`src/rtl/vending_machine.sv`:
```
// -----------------------------------------------------------------------------
// vending_machine
//
// Coin-accepting controller for a 15-cent can dispenser. It sits between the
// coin-validator front end and the dispense solenoid driver. The controller
// accepts 5c and 10c coin strobes and keeps the running credit in a
// three-state FSM. It pulses zcan for one cycle each time the credit reaches
// 15c.
//
// Ports
//   _clk  in   1  system clock; all state changes on the rising edge
//   _rst  in   1  asynchronous, active-high reset (s -> S0, zcan -> 0)
//   c5    in   1  5-cent coin present this cycle (level, sampled at posedge)
//   c10   in   1  10-cent coin present this cycle (level, sampled at posedge)
//   zcan  out  1  registered dispense pulse, high one cycle per vend
//   s     out  2  registered credit state: 00=0c, 01=5c, 10=10c
//
// Build option
//   VM_CARRY_EN  When defined, a vend keeps the credit left over from the
//                coins (5c -> S5, 10c -> S10). When undefined, every vend
//                returns to S0 and the excess is forfeited.
//
// Both outputs come straight from flops, so there is no combinational path
// from the coin inputs to the outputs. Results appear one cycle after the
// coin is sampled.
// -----------------------------------------------------------------------------
module vending_machine (
  input  logic       _clk,
  input  logic       _rst,
  input  logic       c5,
  input  logic       c10,
  output logic       zcan,
  output logic [1:0] s
);

  typedef enum logic [1:0] {
    S0    = 2'b00,   // 0c credit
    S5    = 2'b01,   // 5c credit
    S10   = 2'b10,   // 10c credit
    S_ILL = 2'b11    // unreachable encoding, recovered to S0
  } state_t;

  // Landing state after a vend that overshoots 15c by 5c or by 10c.
`ifdef VM_CARRY_EN
  localparam state_t EXCESS5_STATE  = S5;
  localparam state_t EXCESS10_STATE = S10;
`else
  localparam state_t EXCESS5_STATE  = S0;
  localparam state_t EXCESS10_STATE = S0;
`endif

  state_t state_reg;
  logic   zcan_reg;

  // The single FSM process below also drives the registered dispense pulse.
  // zcan_reg is assigned on every clock edge, so the pulse falls on the next
  // edge unless that edge completes another vend.
  always_ff @(posedge _clk or posedge _rst) begin
    if (_rst) begin
      state_reg <= S0;
      zcan_reg  <= 1'b0;
    end else begin
      zcan_reg <= 1'b0;
      case (state_reg)
        S0: begin
          case ({c10, c5})
            2'b01: state_reg <= S5;
            2'b10: state_reg <= S10;
            2'b11: begin                // exactly 15c in a single cycle
              zcan_reg  <= 1'b1;
              state_reg <= S0;
            end
            default: state_reg <= S0;
          endcase
        end

        S5: begin
          case ({c10, c5})
            2'b01: state_reg <= S10;
            2'b10: begin                // 5 + 10 = 15, no excess
              zcan_reg  <= 1'b1;
              state_reg <= S0;
            end
            2'b11: begin                // 5 + 15 = 20, 5c excess
              zcan_reg  <= 1'b1;
              state_reg <= EXCESS5_STATE;
            end
            default: state_reg <= S5;
          endcase
        end

        S10: begin
          case ({c10, c5})
            2'b01: begin                // 10 + 5 = 15, no excess
              zcan_reg  <= 1'b1;
              state_reg <= S0;
            end
            2'b10: begin                // 10 + 10 = 20, 5c excess
              zcan_reg  <= 1'b1;
              state_reg <= EXCESS5_STATE;
            end
            2'b11: begin                // 10 + 15 = 25, 10c excess
              zcan_reg  <= 1'b1;
              state_reg <= EXCESS10_STATE;
            end
            default: state_reg <= S10;
          endcase
        end

        // Recover from the illegal encoding. Coins sampled on this edge are
        // dropped because the credit they would add to is not trustworthy.
        default: begin
          state_reg <= S0;
        end
      endcase
    end
  end

  assign zcan = zcan_reg;
  assign s    = state_reg;

endmodule

```
`config.mk`:
```
export PLATFORM = asap7
export DESIGN_NAME = vending_machine
export DESIGN_NICKNAME = d
export VERILOG_FILES = /design/src/rtl/vending_machine.sv
export SDC_FILE = /design/constraint.sdc
export NUM_CORES = 1
export LEC_CHECK = 0
export ABC_AREA = 1
export BUFFER_PORTS_ARGS = -buffer_cell BUFx2_ASAP7_75t_R
export CAP_MARGIN = 20
export CELL_PAD_IN_SITES_DETAIL_PLACEMENT = 0
export CELL_PAD_IN_SITES_GLOBAL_PLACEMENT = 1
export CORE_AREA = 1 1 5.1 5.3
export CORNER = TC
export DETAILED_ROUTE_END_ITERATION = 8
export DIE_AREA = 0 0 6.1 6.3
export PLACE_DENSITY = 0.5
export SYNTH_ARGS = -nofsm -noshare
export SYNTH_HDL_FRONTEND = slang
export SYNTH_SLANG_ARGS = --single-unit
```
`constraint.sdc`:
```
# times in ps, capacitances in fF
create_clock -name _clk -period 160 [get_ports _clk]
set_clock_uncertainty 10 [all_clocks]
set_input_delay 16 -clock _clk [delete_from_list [all_inputs] [get_ports _clk]]
set_output_delay 16 -clock _clk [all_outputs]
set_load 5 [all_outputs]
```
==> results of run 1 <==
## layout make-up
class	count	area [um^2]
clock buffers	4	0.292
fillers	88	10.6
inverters	6	0.350
multi-input cells	14	1.63
flip-flops and latches	3	1.14
well taps	30	0.875
tie cells	3	0.131
repair buffers	14	1.43
## what timing repair did
action	CTS	global route
setup buffers	3	1
hold buffers	2	0
hold endpoints to repair	3	0
gates resized for setup	5	3
pin swaps	0	1
setup endpoints to repair	5	5
## per-layer routing
metal / GRT usage (%) / routed length (um) / up-vias
M7: 0 / 0 / -
M6: 0 / 0 / 0
M5: 2.72 / 6 / 0
M4: 0.917 / 4 / 6
M3: 3.99 / 25 / 10
M2: 2.87 / 16 / 114
M1: - / - / 103
## power by group
part	internal (W)	switching, W	total (W)
clock network	0.0000249	0.0000105	0.0000354
logic	0.0000264	0.0000254	0.0000517
registers	0.0000210	0.00000198	0.0000230
total	0.0000722	0.0000378	0.000110
## cells by family (layout without fill, tap and decap cells)
logic type,count (synthesis),in the layout,synth area share [%]
other,1,3,1.46
buffers and inverters,6,24,11.7
xor gates and xnor gates,1,1,5.37
DFF,3,3,38.0
and+or+nand+nor,12,12,39.5
AOI/OAI and AO/OA,1,1,3.90
## through the flow
step	cells	util, %
floorplan	26	-
global placement	64	28.5
detailed placement	64	28.5
CTS	73	33.9
global route	74	35.6
finish	74	35.6
## placed cells by master, fill, tap and decap left out
cell type and n:
INVx1 3, OAI21x1 1, AND3x2 1, NOR2x2 3, NAND2x1 4, BUFx2 10
NOR2x1 2, INVx2 2, BUFx3 3, BUFx6f 5, INVx5 1, XOR2x2 1
NAND2x2 2, DFFASRHQNx1 3, TIEHIx1 3
## worst max-delay path by stage
stage / from / to / slack [ps]
finish: s[1] / s[1] / -11
global route: s[0] / s[0] / -17
CTS: s[1] / s[1] / -13
detailed placement: s[0] / zcan / -9
global placement: s[0] / zcan / -8
floorplan: s[1] / s[0] / -11
## critical path, cell delays in order (launching register included)
cell and delay, ps:
DFFASRHQNx1 59, BUFx6f 24, BUFx6f 19, XOR2x2 27
OAI21x1 12
==> run metrics, run 1 <==
post-synthesis instance area=2.99 um^2; TritonCTS clock tree=done; routed length per placed instance=0.703 um; Hold Path Sink=s[0]; first-pass GRT wire length=94 um; failing checks=setup timing; Clk Tree Root Cell=BUFx2; flip-flop cell with the highest count after synthesis=DFFASRHQNx1; hold-critical path depth=3; antenna violation net count after detailed routing=0; sequential area share after synthesis=between 30% and 40%; H-tree lvl count=1; die height=between 6 and 7 um; number of max-cap violations=0; placement-stage worst setup slack=-9.23 ps; Vias/cell=~3.1; source-to-sink clock delay at the later pin of the worst-skew pair=33 ps; status=finished with violations; clock buffers created by TritonCTS=3; Port Buf Inserts=6; number of I/O pins=7; asr flop ratio synth=100%; reg-to-reg endpoint=s[1]; slack of the critical path=-11.3 ps; detailed-route via count=233; Worst Hold Launch=c5; Worst Max-Slew Pin Slew=43.5 ps; leakage power summed over all cells=approximately 4.5 nW; headroom to the max-slew limit=86.4%; unique cell type count in the Yosys netlist=11; effective utilization at floorplan=a little under a fifth; cell type with the largest total area after synthesis=DFFASRHQNx1; achievable clock frequency=around 5800 MHz; number of search-and-repair iterations in the first detailed-routing pass=2; Total Negative Setup Slacks=-51.0 ps; flip-flop count of the largest register after layout=2; routed wire length=about 52 um; number of nets in the layout=~50; detailed-route DRC error count=0; overall die area=38.4 um^2; maximum net fanout on the critical path=3; share of layout cells above drive strength 1=between 60 and 70%; Commonest cells post-synth=NAND2x1 (6), DFFASRHQNx1 (3), INVx1 (3), NOR2x1 (3); register bit count reported by yosys=3; leading cell types by total area after synthesis=DFFASRHQNx1 (38%), NAND2x1 (18%), NOR2x2 (9.8%); Detail Placement HPWL=42.3 um; final design area excluding fillers=just under 6 um^2; signal arrival time at the worst endpoint=roughly 180 ps; vias in the first global route=279; total power=0.000110 W; Detailed Route Iter0 Violations=1; layout overhead on the synthesized area=95.6%; area of the core region=16.4 um^2; DIE WIDTH=6.10 um; overall routing resource usage=around 2.1%; clock-pin slew of the registers on the worst-case setup and hold paths=around 9 ps; Slew Limit Fails=0; synthesis warning total=1; final cycle utilization of the critical path=107%; flop-to-flop setup slack=-11 ps; synthesized netlist cell count=24; startpoint type of the worst setup path=flop; endpoint required time on the critical path=164 ps; Period minus WS final=between 150 and 200 ps; worst hold slack=~1.8 ps; ANT cells=0; startpoint of the most critical register-to-register path=s[1]; largest net degree at the start of global routing=4; unrepaired setup endpoints after global routing=true; final weighted congestion in routability-driven placement=0.457; Fin. Hold Viols=0; type of destination of the critical path=flop; # rows=15; areal power density over the cells=roughly 19000 nW/um^2; Final Setup Violations=5; worst reg-to-reg path cell count=4; CTS max path bufs=2; remaining global-route overflow=0; path type of the worst min-delay path=in -> reg; post-synthesis average cell area=0.125 um^2; Crit Path Category=reg -> reg; total cell area at the placement stage=4.68 um^2; fraction of synthesized cell area taken by the top area cell type=38.0%; Num Clock Sinks=3; peak supply drop=4040 uV; library cell with the highest instance count after synthesis=NAND2x1
No activity file was read; power rests on OpenSTA's default activity.
==> run 2, diff against run 1 <==
PLACE_DENSITY = 0.49   (was 0.5)
SKIP_CTS_REPAIR_TIMING = 1   (was not set)
clock period = 170 ps   (was 160 ps; I/O delays follow)
==> run 2 against run 1 <==
The run still ends with setup timing unresolved; power shrank 9.6%; fmax shrank 4.3%; non-clock buffer count unchanged; sequential share of layout area grew 0.60 points; critical path depth did not move; utilization decreased by 1.1 points; combinational power down 18%; clock power down 5%; critical path type unchanged; highest routed layer unchanged.
==> run metrics, run 2 (synthesized netlist as in run 1, its figures left out) <==
status=finished with violations; failing checks=setup timing; startpoint type of the worst setup path=flop; Sequential Power Share=about 23%; CP delay by family, top=flip-flops; H-tree lvl count=1; Clk Tree Root Cell=BUFx2; maximum net fanout on the critical path=3; Detail Placement HPWL=39.6 um; first-pass GRT wire length=79 um; critical path buffer and inverter count=1; headroom to the max-slew limit=81.9%; total cell area at the placement stage=4.53 um^2; antenna violation net count after detailed routing=0; Slew Limit Fails=0; remaining global-route overflow=0; filler-free cell count of the finished design=74; clock buffers created by TritonCTS=3; Clock power frac=34.0%; layout overhead on the synthesized area=89.7%; areal power density over the cells=17500 nW/um^2; slack of the critical path=-8.94 ps; standard cell with the maximum stage delay on the critical path=DFFASRHQNx1; Max stage delay on crit path=77 ps; Fin. Hold Viols=0; P_sw=roughly 0.000035 W; die height=6.30 um; Worst Max-Slew Pin Slew=57.8 ps; detailed-route DRC error count=0; area of the core region=16.4 um^2; switch share=34.9%; commonest non-fill, non-tap cells in the layout=BUFx2 (10), BUFx3 (5), NAND2x1 (4); effective utilization at floorplan=18.2%; peak supply drop=3530 uV; Detailed Route Iter0 Violations=3; detailed-route via count=228; M4 WL=roughly 5 um; number of max-cap violations=0; cells traversed along the worst timing path=BUFx3, NOR2x1, NOR2x1, NOR2x2; final cycle utilization of the critical path=105%; Vias/cell=3.08; CTS max path bufs=2; unrepaired setup endpoints after global routing=true; leakage power summed over all cells=about 4.1 nW; source-to-sink clock delay at the later pin of the worst-skew pair=34 ps; routed length per placed instance=approximately 0.7 um; routed wire length=between 50 and 60 um; final design area excluding fillers=5.67 um^2; combinational share of power=roughly 43%; signal arrival time at the worst endpoint=184 ps; most common library cell in the layout ignoring fill and taps=BUFx2; number of search-and-repair iterations in the first detailed-routing pass=2; DIE WIDTH=a little over 6 um; number of filler instances in the final layout=97; vias in the first global route=243; Num Clock Sinks=3; ANT cells=0; number of I/O pins=7; achievable clock frequency=5590 MHz; count of placed standard cells including taps=63; detailed-routed wire length on M3=around 25 um; Port Buf Inserts=6; largest net degree at the start of global routing=5; path type of the worst min-delay path=in -> reg; type of destination of the critical path=flop; overall die area=38.4 um^2; share of layout cells above drive strength 1=61.4%; TritonCTS clock tree=done; Final Setup Violations=5; number of nets in the layout=49; final weighted congestion in routability-driven placement=0.457; Internal=0.0000647 W; routed length on M2=between 15 and 20 um; Period minus WS final=179 ps; flip-flop count of the largest register after layout=2; Worst path most repeated cell=NOR2x1; endpoint required time on the critical path=175 ps; clock-pin slew of the registers on the worst-case setup and hold paths=10 ps; # rows=15; Crit Path Category=reg -> reg; overall routing resource usage=under 10%
## run 2: per-layer routing
metal / up-vias / part of all wire (%) / GRT usage, %
M1: 103 / - / -
M2: 111 / 33 / 2.67
M3: 9 / 49 / 2.77
M4: 5 / 9.8 / 1.03
M5: 0 / 5.9 / 2.39
M6: 0 / 0 / 0
M7: - / 0 / 0
## run 2: metrics by stage
| step | hold slack, ps | setup slack (ps) | util (%) | TNS (ps) | total power, W |
|---|---|---|---|---|---|
| after floorplan | -7.46 | -1.48 | - | -2.78 | 0.0000461 |
| after global placement | 10.4 | 0.305 | 27.6 | 0 | 0.0000536 |
| after detailed placement | 10.7 | 0.0671 | 27.6 | 0 | 0.0000536 |
| after CTS | -25.7 | -28.0 | 29.4 | -48.8 | 0.0000874 |
| after global routing | 2.44 | -13.1 | 34.6 | -47.7 | 0.000104 |
| final | 2.19 | -8.94 | 34.6 | -27.9 | 0.0000995 |
## run 2: layout make-up
cell class	count	area, um^2	area share, %
Inverter	6	0.350	6.17
Multi-Input combinational cell	14	1.57	27.8
Sequential cell	3	1.14	20.1
Tap cell	30	0.875	15.4
Tie cell	3	0.131	2.31
Timing Repair Buffer	14	1.31	23.1
Clock buffer	4	0.292	5.14
## run 2: worst paths after layout
kind	slack, ps	cells after the start	startpoint	to
setup / recovery	-9	4	s[1]	zcan
hold / removal	2	3	c5	s[0]
setup reg to reg	-9	4	s[1]	zcan
hold reg to reg	78	3	s[0]	s[1]
max in group asynchronous	127	4	_rst	zcan
min in group asynchronous	8	4	_rst	s[0]
## run 2: worst reg2reg max path: stages (launching register included)
cell and delay, ps:
DFFASRHQNx1 77, BUFx3 33, NOR2x1 12, NOR2x1 17, NOR2x2 11
## run 2: power by group through the flow
| stage | combinational [W] | clock [W] | sequential [W] |
|---|---|---|---|
| 2_1_floorplan | 0.0000224 | 0 | 0.0000237 |
| 3_3_place_gp | 0.0000294 | 0 | 0.0000241 |
| 3_5_place_dp | 0.0000294 | 0 | 0.0000241 |
| 4_1_cts | 0.0000295 | 0.0000340 | 0.0000239 |
| 5_1_grt | 0.0000444 | 0.0000358 | 0.0000233 |
| 6_report | 0.0000426 | 0.0000338 | 0.0000231 |
==> run 3, diff against run 2 <==
ABC_AREA = not set   (was 1)
PLACE_DENSITY = 0.45   (was 0.49)
==> run 3 against run 2 <==
Sequential power down 5%; hold slack gained 5.9 ps; sequential share of layout area up 3.4 points; final cell count shrank 9.5%; power decreased by 16%; fmax increased by 2.7%; largest power group is now clock; the run still ends with setup timing unresolved; synthesized cell count down 17%.
==> run metrics, run 3 <==
TritonCTS clock tree=done; startpoint of the most critical register-to-register path=s[0]; remaining global-route overflow=0; cells traversed along the worst timing path=INVx4, BUFx6f; source-to-sink clock delay at the later pin of the worst-skew pair=33 ps; standard cell with the maximum stage delay on the critical path=DFFASRHQNx1; worst reg-to-reg path cell count=3; H-tree lvl count=1; cell type with the largest total area after synthesis=DFFASRHQNx1; path type of the worst min-delay path=in -> async; Worst Max-Slew Pin Slew=approximately 50 ps; Detail Placement HPWL=40.9 um; commonest non-fill, non-tap cells in the layout=BUFx2 (10), INVx1 (4); combinational share of power=~34%; final cycle utilization of the critical path=102%; asr flop ratio synth=100%; Period minus WS final=174 ps; P_sw=0.0000266 W; headroom to the max-slew limit=84.3%; routed length per placed instance=0.761 um; effective utilization at floorplan=15.9%; Internal=0.0000571 W; leakage power summed over all cells=3.48 nW; filler-free cell count of the finished design=67; routed wire length=approximately 51 um; DIE WIDTH=approximately 6 um; vias in the first global route=229; critical path buffer and inverter count=2; endpoint required time on the critical path=143 ps; overall routing resource usage=under 10%; Clk Tree Root Cell=BUFx2; largest net degree at the start of global routing=6; number of I/O pins=7; maximum net fanout on the critical path=5; Final Setup Violations=3; Vias/cell=3.31; share of layout cells above drive strength 1=approximately 65%; Detailed Route Iter0 Violations=0; number of max-cap violations=0; # rows=15; most common library cell in the layout ignoring fill and taps=BUFx2; layout overhead on the synthesized area=86.0%; CP delay by family, top=flip-flops; first-pass GRT wire length=85 um; area of the core region=~16 um^2; final weighted congestion in routability-driven placement=0.457; synthesis warning total=1; fraction of synthesized cell area taken by the top area cell type=43.6%; Max stage delay on crit path=73 ps; switch share=31.8%; die height=approximately 6.3 um; areal power density over the cells=17300 nW/um^2; Num Clock Sinks=3; Sequential Power Share=26.2%; Fin. Hold Viols=0; detailed-route DRC error count=0; synthesized netlist cell count=20; signal arrival time at the worst endpoint=between 100 and 150 ps; Commonest cells post-synth=INVx1 (4), DFFASRHQNx1 (3), OA21x2 (3); Slew Limit Fails=0; worst hold slack=8.14 ps; Crit Path Category=reg -> out; flop-to-flop setup slack=-2 ps; CTS max path bufs=2; overall die area=38.4 um^2; flip-flop cell with the highest count after synthesis=DFFASRHQNx1; slack of the critical path=-4.17 ps; register bit count reported by yosys=3; Total Negative Setup Slacks=-9.56 ps; count of placed standard cells including taps=58; number of search-and-repair iterations in the first detailed-routing pass=1; M4 WL=5 um; startpoint type of the worst setup path=flop; total number of cells along the worst setup path=2; leading cell types by total area after synthesis=DFFASRHQNx1 (44%), OA21x2 (12%), INVx1 (6.7%); flip-flop count of the largest register after layout=2; reg-to-reg endpoint=s[1]; Port Buf Inserts=6; library cell with the highest instance count after synthesis=INVx1; detailed-route via count=222; Clock power frac=39.9%; clock buffers created by TritonCTS=3; antenna violation net count after detailed routing=0; achievable clock frequency=5740 MHz; ANT cells=0; clock-pin slew of the registers on the worst-case setup and hold paths=9 ps; detailed-routed wire length on M3=23 um; number of nets in the layout=42; post-synthesis average cell area=0.131 um^2; post-synthesis instance area=2.61 um^2; sequential area share after synthesis=43.6%; type of destination of the critical path=primary output; failing checks=setup timing; peak supply drop=3450 uV; routed length on M2=19 um; status=finished with violations; unique cell type count in the Yosys netlist=13; unrepaired setup endpoints after global routing=true
[run 3: cell families (layout without fill, tap and decap cells)]
| family | after synthesis | in the layout | synth area share (%) |
|---|---|---|---|
| compound gates | 5 | 5 | 20.7 |
| buf+inv | 6 | 21 | 12.8 |
| flops | 3 | 3 | 43.6 |
| simple gates | 5 | 5 | 21.2 |
| other cells | 1 | 3 | 1.68 |
[run 3: worst register-to-register path, delay by kind of cell (launching register included)]
kind                   cells  stage delay, ps
buffers and inverters      1              28
DFF                        1              71
and+or+nand+nor            2              47
[run 3: per-stage QoR]
step / setup slack [ps] / instance area [um^2] / utilization (%) / power [W]
floorplan: -5.79 / 2.70 / - / 0.0000375
global placement: -2.95 / 4.01 / 24.4 / 0.0000438
detailed placement: -1.76 / 4.01 / 24.4 / 0.0000439
CTS: -16.7 / 4.30 / 26.2 / 0.0000775
global route: -10.0 / 4.86 / 29.6 / 0.0000876
finish: -4.17 / 4.86 / 29.6 / 0.0000838
[run 3: metal layers]
| metal | vias to the layer above | part of all wire (%) | GRT usage [%] |
|---|---|---|---|
| M7 | - | 0 | 0 |
| M6 | 0 | 0 | 0 |
| M5 | 0 | 3.9 | 2.29 |
| M4 | 4 | 9.8 | 1.15 |
| M3 | 11 | 45 | 3.09 |
| M2 | 112 | 37 | 3.28 |
| M1 | 95 | - | - |
[run 3: how the worst max path moves through the flow]
stage,from,to
after detailed placement,s[0],s[1]
after global routing,s[0],s[0]
final,s[0],s[0]
after CTS,s[0],s[0]
after global placement,s[0],s[1]
after floorplan,s[0],s[1]
[run 3: final cells by class]
| class | instances | area [um^2] |
|---|---|---|
| tie | 3 | 0.131 |
| inverter | 6 | 0.335 |
| multi-input combinational | 10 | 1.09 |
| timing repair buffer | 11 | 0.991 |
| sequential | 3 | 1.14 |
| fill | 90 | 11.5 |
| tap | 30 | 0.875 |
| clock buffer | 4 | 0.292 |
[run 3: power by group through the flow]
stage	sequential, W	clock, W	combinational (W)
4_1_cts	0.0000221	0.0000338	0.0000216
5_1_grt	0.0000222	0.0000356	0.0000298
2_1_floorplan	0.0000220	0	0.0000156
3_5_place_dp	0.0000224	0	0.0000216
3_3_place_gp	0.0000224	0	0.0000214
6_report	0.0000219	0.0000334	0.0000284
